**config.mk**
```make
export PLATFORM = ihp-sg13g2
export DESIGN_NAME = tx_gearbox_6466b
export DESIGN_NICKNAME = d
export VERILOG_FILES = /design/src/rtl/tx_gearbox_6466b.sv
export SDC_FILE = /design/constraint.sdc
export NUM_CORES = 1
export LEC_CHECK = 0
export ABC_AREA = 1
export ABC_CLOCK_PERIOD_IN_PS = 2900
export BUFFER_PORTS_ARGS = -buffer_cell sg13g2_buf_2
export CORE_ASPECT_RATIO = 1.25
export CORE_MARGIN = 20
export CORE_UTILIZATION = 54
export CTS_CLUSTER_DIAMETER = 40
export DETAILED_ROUTE_END_ITERATION = 7
export HOLD_SLACK_MARGIN = 0.05
export PLACE_DENSITY = 0.89
export SYNTH_ARGS = -nofsm -noshare
export SYNTH_HDL_FRONTEND = slang
export SYNTH_SLANG_ARGS = --single-unit
```
**constraint.sdc**
```tcl
create_clock -name i_txc -period 2.9 [get_ports i_txc]
set_input_delay 0.435 -clock i_txc [delete_from_list [all_inputs] [get_ports i_txc]]
set_output_delay 0.435 -clock i_txc [all_outputs]
set_load 0.05 [all_outputs]
```
**src/rtl/tx_gearbox_6466b.sv**
```systemverilog
// 64b/66b transmit gearbox: packs 66-bit blocks into a continuous DATA_WIDTH-bit line stream.
// Optional TX_GEARBOX_HDR_CHECK_EN adds o_header_err for invalid sync headers.
module tx_gearbox_6466b #(
    parameter int DATA_WIDTH = 64
) (
    input  logic                  i_txc,
    input  logic                  i_reset,
    input  logic                  i_init_done,
    input  logic [DATA_WIDTH-1:0] i_txd,
    input  logic [1:0]            i_tx_header,
    output logic                  o_tx_pause,
    output logic [DATA_WIDTH-1:0] o_txd,
    output logic [5:0]            o_tx_sequence
`ifdef TX_GEARBOX_HDR_CHECK_EN
    ,
    output logic                  o_header_err
`endif
);

    localparam int unsigned CW         = DATA_WIDTH + 64;
    localparam logic [5:0]  PAUSE_SLOT = 6'd32;
    localparam logic [6:0]  W7         = 7'(DATA_WIDTH);
    localparam logic        FULL       = (DATA_WIDTH == 64);

    generate
        if (DATA_WIDTH != 32 && DATA_WIDTH != 64) begin : g_bad_width
            $error("tx_gearbox_6466b: DATA_WIDTH must be 32 or 64");
        end
    endgenerate

    typedef enum logic {IDLE, ACTIVE} state_t;

    state_t                  state_q, state_n;
    logic [63:0]             buf_q, buf_n;
    logic [6:0]              res_q, res_n;
    logic                    phase_q, phase_n;
    logic [5:0]              seq_n;
    logic                    pause_n;
    logic [DATA_WIDTH-1:0]   txd_n;
    logic                    has_hdr, slot_end, accept;
    logic [CW-1:0]           in_ext, comb;

    always_comb begin
        state_n  = state_q;
        buf_n    = buf_q;
        res_n    = res_q;
        phase_n  = phase_q;
        seq_n    = o_tx_sequence;
        pause_n  = o_tx_pause;
        txd_n    = '0;
        has_hdr  = FULL | ~phase_q;
        slot_end = FULL | phase_q;
        accept   = 1'b0;
        in_ext   = '0;
        comb     = '0;
        if (!i_init_done) begin
            state_n = IDLE;
            buf_n   = '0;
            res_n   = '0;
            phase_n = 1'b0;
            seq_n   = '0;
            pause_n = 1'b1;
        end else if (state_q == IDLE) begin
            state_n = ACTIVE;
            buf_n   = '0;
            res_n   = '0;
            phase_n = 1'b0;
            seq_n   = '0;
            pause_n = 1'b0;
        end else begin
            accept = ~o_tx_pause;
            if (accept) begin
                if (has_hdr) in_ext[DATA_WIDTH+1:0] = {i_txd, i_tx_header};
                else         in_ext[DATA_WIDTH-1:0] = i_txd;
            end
            // New bits land directly above the residual; the low word goes out, the rest is kept.
            comb  = CW'(buf_q) | (in_ext << res_q);
            txd_n = comb[DATA_WIDTH-1:0];
            buf_n = comb[CW-1:DATA_WIDTH];
            if (accept) res_n = res_q + (has_hdr ? 7'd2 : 7'd0);
            else        res_n = res_q - W7;
            phase_n = ~phase_q;
            if (slot_end)
                seq_n = (o_tx_sequence == PAUSE_SLOT) ? 6'd0 : o_tx_sequence + 6'd1;
            pause_n = (seq_n == PAUSE_SLOT);
        end
    end

    always_ff @(posedge i_txc or posedge i_reset) begin
        if (i_reset) begin
            state_q       <= IDLE;
            buf_q         <= '0;
            res_q         <= '0;
            phase_q       <= 1'b0;
            o_tx_sequence <= '0;
            o_tx_pause    <= 1'b1;
            o_txd         <= '0;
        end else begin
            state_q       <= state_n;
            buf_q         <= buf_n;
            res_q         <= res_n;
            phase_q       <= phase_n;
            o_tx_sequence <= seq_n;
            o_tx_pause    <= pause_n;
            o_txd         <= txd_n;
        end
    end

`ifdef TX_GEARBOX_HDR_CHECK_EN
    logic err_n, pend_q, pend_n;

    // A header sitting above the first output word is flagged one cycle later, when it leaves.
    always_comb begin
        err_n  = 1'b0;
        pend_n = 1'b0;
        if (state_q == ACTIVE && i_init_done) begin
            err_n = pend_q;
            if (accept && has_hdr && (i_tx_header == 2'b00 || i_tx_header == 2'b11)) begin
                if (res_q < W7) err_n  = 1'b1;
                else            pend_n = 1'b1;
            end
        end
    end

    always_ff @(posedge i_txc or posedge i_reset) begin
        if (i_reset) begin
            o_header_err <= 1'b0;
            pend_q       <= 1'b0;
        end else begin
            o_header_err <= err_n;
            pend_q       <= pend_n;
        end
    end
`endif

endmodule

```
==> parameters.txt <==
Parameter                              Value

STA
  RSZ-0062 raised after global routing    no
  Worst Max-Slew Pin Slew    395 ps
  Fin Setup TNS    0 ps
  Final critical-path setup slack    878 ps
  Final cycle utilization of the critical path    0.697
  Max Fclk    495 MHz
  Normalized max-slew margin    0.842
  Setup-violating endpoint count in the final report    0
  Final max-slew violation count    0
  Max Clock Skew    16.7 ps
  Final Hold Viols    0
  Worst Hold Slack    165 ps
  Tmin final    2020 ps
  Max-fanout violation count    1

Clock tree
  Maximum level of the CTS H-tree    5
  Root Buffer Master    sg13g2_buf_8
  # resized after CTS    0
  Clock latency on the worst-skew pair    380 ps
  Post-CTS setup buffer count    0
  CTS tree    done
  Number of buffers inserted during clock tree synthesis    49
  Reg clk slew, reported paths    30 ps
  Clock tree sinks    142
  Number of hold-repair buffers added at the cts stage    0
  Bufs on Longest Clock Path    3

Placement
  Worst slack at placement    938 ps
  Port-buffer cells    139
  Final weighted congestion of routability-driven global placement    0.657
  Detail Placement HPWL    43900 um
  Cell area reported after detailed placement    20200 um2

Yosys
  Post-synthesis net count    1580
  Number of instances in the synthesized netlist    1511
  Yosys warnings    1
  Part of the Yosys area used for sequential elements    0.362
  Number of flip-flops and latches in the synthesized netlist    142
  Count of different cell masters after synthesis    29
  Average instance area after synthesis    12.7 um2
  Syn Std Cell Area    19200 um2

Die
  Boundary pin count    140
  Initial standard-cell utilization of the core    0.548
  Placeable core area    35000 um2
  Tap cells    0
  Die outline height    251 um
  Rows    55
  Horiz. Die Dim    209 um
  Area of the die    52400 um2

Cells and area
  Antenna diode instance count    0
  Post-synthesis to final-layout area growth    13.6%
  Share of final-layout standard cells stronger than drive strength 1    0.143
  Nets    1842
  Fin area    21800 um2

Routing
  Total wire length    53300 um
  Post-route antenna net violation count    0
  Total DRC errors in the routed layout    0
  Total via count after detailed routing    12400
  Drt wl/cell    29.9 um
  Per-cell via count in the routed design    6.92
  Total iterations of the first detailed-routing run    5
  Detailed Route Iter0 Violations    1241

Critical path
  Worst Path Arrival    2250 ps
  Cells along the critical path    buf_1, buf_1, buf_1, nand2_2, nand2_1, nand3_1, nand3_1, nand3_1, nand2_1, a21oi_1, nor2_1
  Endpoint type of the worst setup path    flip-flop
  Startpoint of the lowest-slack register-to-register path    o_tx_pause$_DFF_PP1_
  Slowest cell on the critical path    sg13g2_dfrbpq_1
  Peak fanout along the critical path    8
  Largest stage delay on the critical path    250 ps
  Worst r2r path cells    11
  Sort of element at the start of the critical path    flip-flop
  Data required time at the worst endpoint    3130 ps
  Capturing point of the worst reg2reg path    buf_q[20]$_DFF_PP0_
  Crit path kind    flip-flop to flip-flop
  Slack of the worst reg-to-reg path    880 ps

Global routing
  Vias in the first global route    11800
  Pin count of the biggest net entering global routing    17
  Global routing usage summed across all routing layers    0.135
  Total global routing overflow    0
  Number of antenna violations at the first check in global routing    0
  First-pass GRT wire length    79600 um

Worst hold path
  Worst Hold Path Cells    1
  Path category of the worst min-delay check    input port to flip-flop
  Hold-critical path endpoint    state_q$_DFF_PP0_
  Origin of the worst min-delay path    i_init_done

Outcome
  Violated checks    max-fanout violations
  Run status    complete, but fails checks

Power and ir drop
  Leak Pwr    949 nW
  Overall power after layout    7.55 mW
  Worst-case vdd ir drop    8.84 mV
  P per Cell Area    346 nW/um2

Job
  Max-cap check violation count    0
-- kinds of logic after synthesis --
logic type / share of synthesized area
buf+inv: 0.113
simple gates: 0.426
compound gates: 0.0992
flops: 0.362
-- power by group --
| group | switching, mW | internal (mW) |
|---|---|---|
| Clock | 0.726 | 1.65 |
| Sequential | 0.0383 | 2.85 |
| Combinational | 1.65 | 0.633 |
| Total | 2.42 | 5.13 |
-- sequential cells by signal (all words and copies together), names as in the netlist --
| signal | cells |
|---|---|
| buf_q | 64 |
| o_tx_pause | 1 |
| o_tx_sequence | 6 |
| o_txd | 64 |
| res_q | 6 |
| state_q | 1 |
-- layout make-up --
cell class	instances	area (um2)
multi-input combinational	1159	10100
timing repair buffer	336	2690
clock inverter	14	76.2
inverter	85	504
fill	1855	13200
sequential	142	6960
clock buffer	49	1500
-- layer usage --
metal	up-vias	wire length [um]	GRT usage
Metal5	-	581	0.0000679
Metal4	74	6960	0.0272
Metal3	961	24100	0.219
Metal2	5529	21700	0.304
Metal1	5792	-	-
-- critical path, delay by kind of cell, from the launching register on --
family	cells	cell delay [ps]
AOI/OAI and AO/OA	1	100
buffers and inverters	3	650
DFF	1	250
and+or+nand+nor	7	880
-- cells in the mapped netlist, drive strengths merged --
library cell  number  share of area
nand3            489           0.23
nand2            336           0.14
a21oi            151          0.073
dfrbpq           142           0.36
buf              124          0.086
inv               85          0.026
nor2              73          0.029
o21ai             33          0.016
nor3              21          0.010
nand4             13         0.0074
a22oi             10         0.0056
nand2b             8         0.0038
a21o               7         0.0046
and2               7         0.0033
and3               5         0.0033
nor2b              4         0.0019
nand3b             2         0.0013
dlygate4sd2        1        0.00076
-- through the flow --
| step | util | instances |
|---|---|---|
| after floorplan | - | 1511 |
| after global placement | 0.578 | 1722 |
| after detailed placement | 0.578 | 1722 |
| after CTS | 0.623 | 1785 |
| after global routing | 0.623 | 1785 |
| final | 0.623 | 1785 |
-- cells in the final DEF (no fill, tap or decap), types with 5 or more instances in the layout --
cell	netlist	final
sg13g2_nand3_1	489	489
sg13g2_nand2_1	291	291
sg13g2_buf_1	53	196
sg13g2_a21oi_1	144	144
sg13g2_dfrbpq_1	142	142
sg13g2_buf_2	29	140
sg13g2_inv_1	77	90
sg13g2_nor2_1	68	68
sg13g2_nand2_2	45	45
sg13g2_o21ai_1	33	33
sg13g2_buf_8	19	33
sg13g2_nor3_1	20	20
sg13g2_buf_16	7	16
sg13g2_nand4_1	13	13
sg13g2_a22oi_1	10	10
sg13g2_nand2b_1	8	8
sg13g2_and2_1	7	7
sg13g2_a21oi_2	7	7
sg13g2_a21o_1	7	7
sg13g2_nor2_2	5	5
sg13g2_and3_1	5	5
-- worst max-delay path by stage --
stage / start / to / slack (ps) / cells past startpoint
final: o_tx_pause$_DFF_PP1_ / buf_q[20]$_DFF_PP0_ / 880 / 11
after global routing: o_tx_pause$_DFF_PP1_ / buf_q[20]$_DFF_PP0_ / 730 / 11
after CTS: o_tx_pause$_DFF_PP1_ / o_txd[55]$_DFF_PP0_ / 930 / 11
after detailed placement: o_tx_pause$_DFF_PP1_ / o_txd[55]$_DFF_PP0_ / 940 / 11
after global placement: o_tx_pause$_DFF_PP1_ / o_txd[53]$_DFF_PP0_ / 1000 / 11
after floorplan: i_reset / buf_q[0]$_DFF_PP0_ / 1020 / 1
Power figures use the tool's default switching activity.
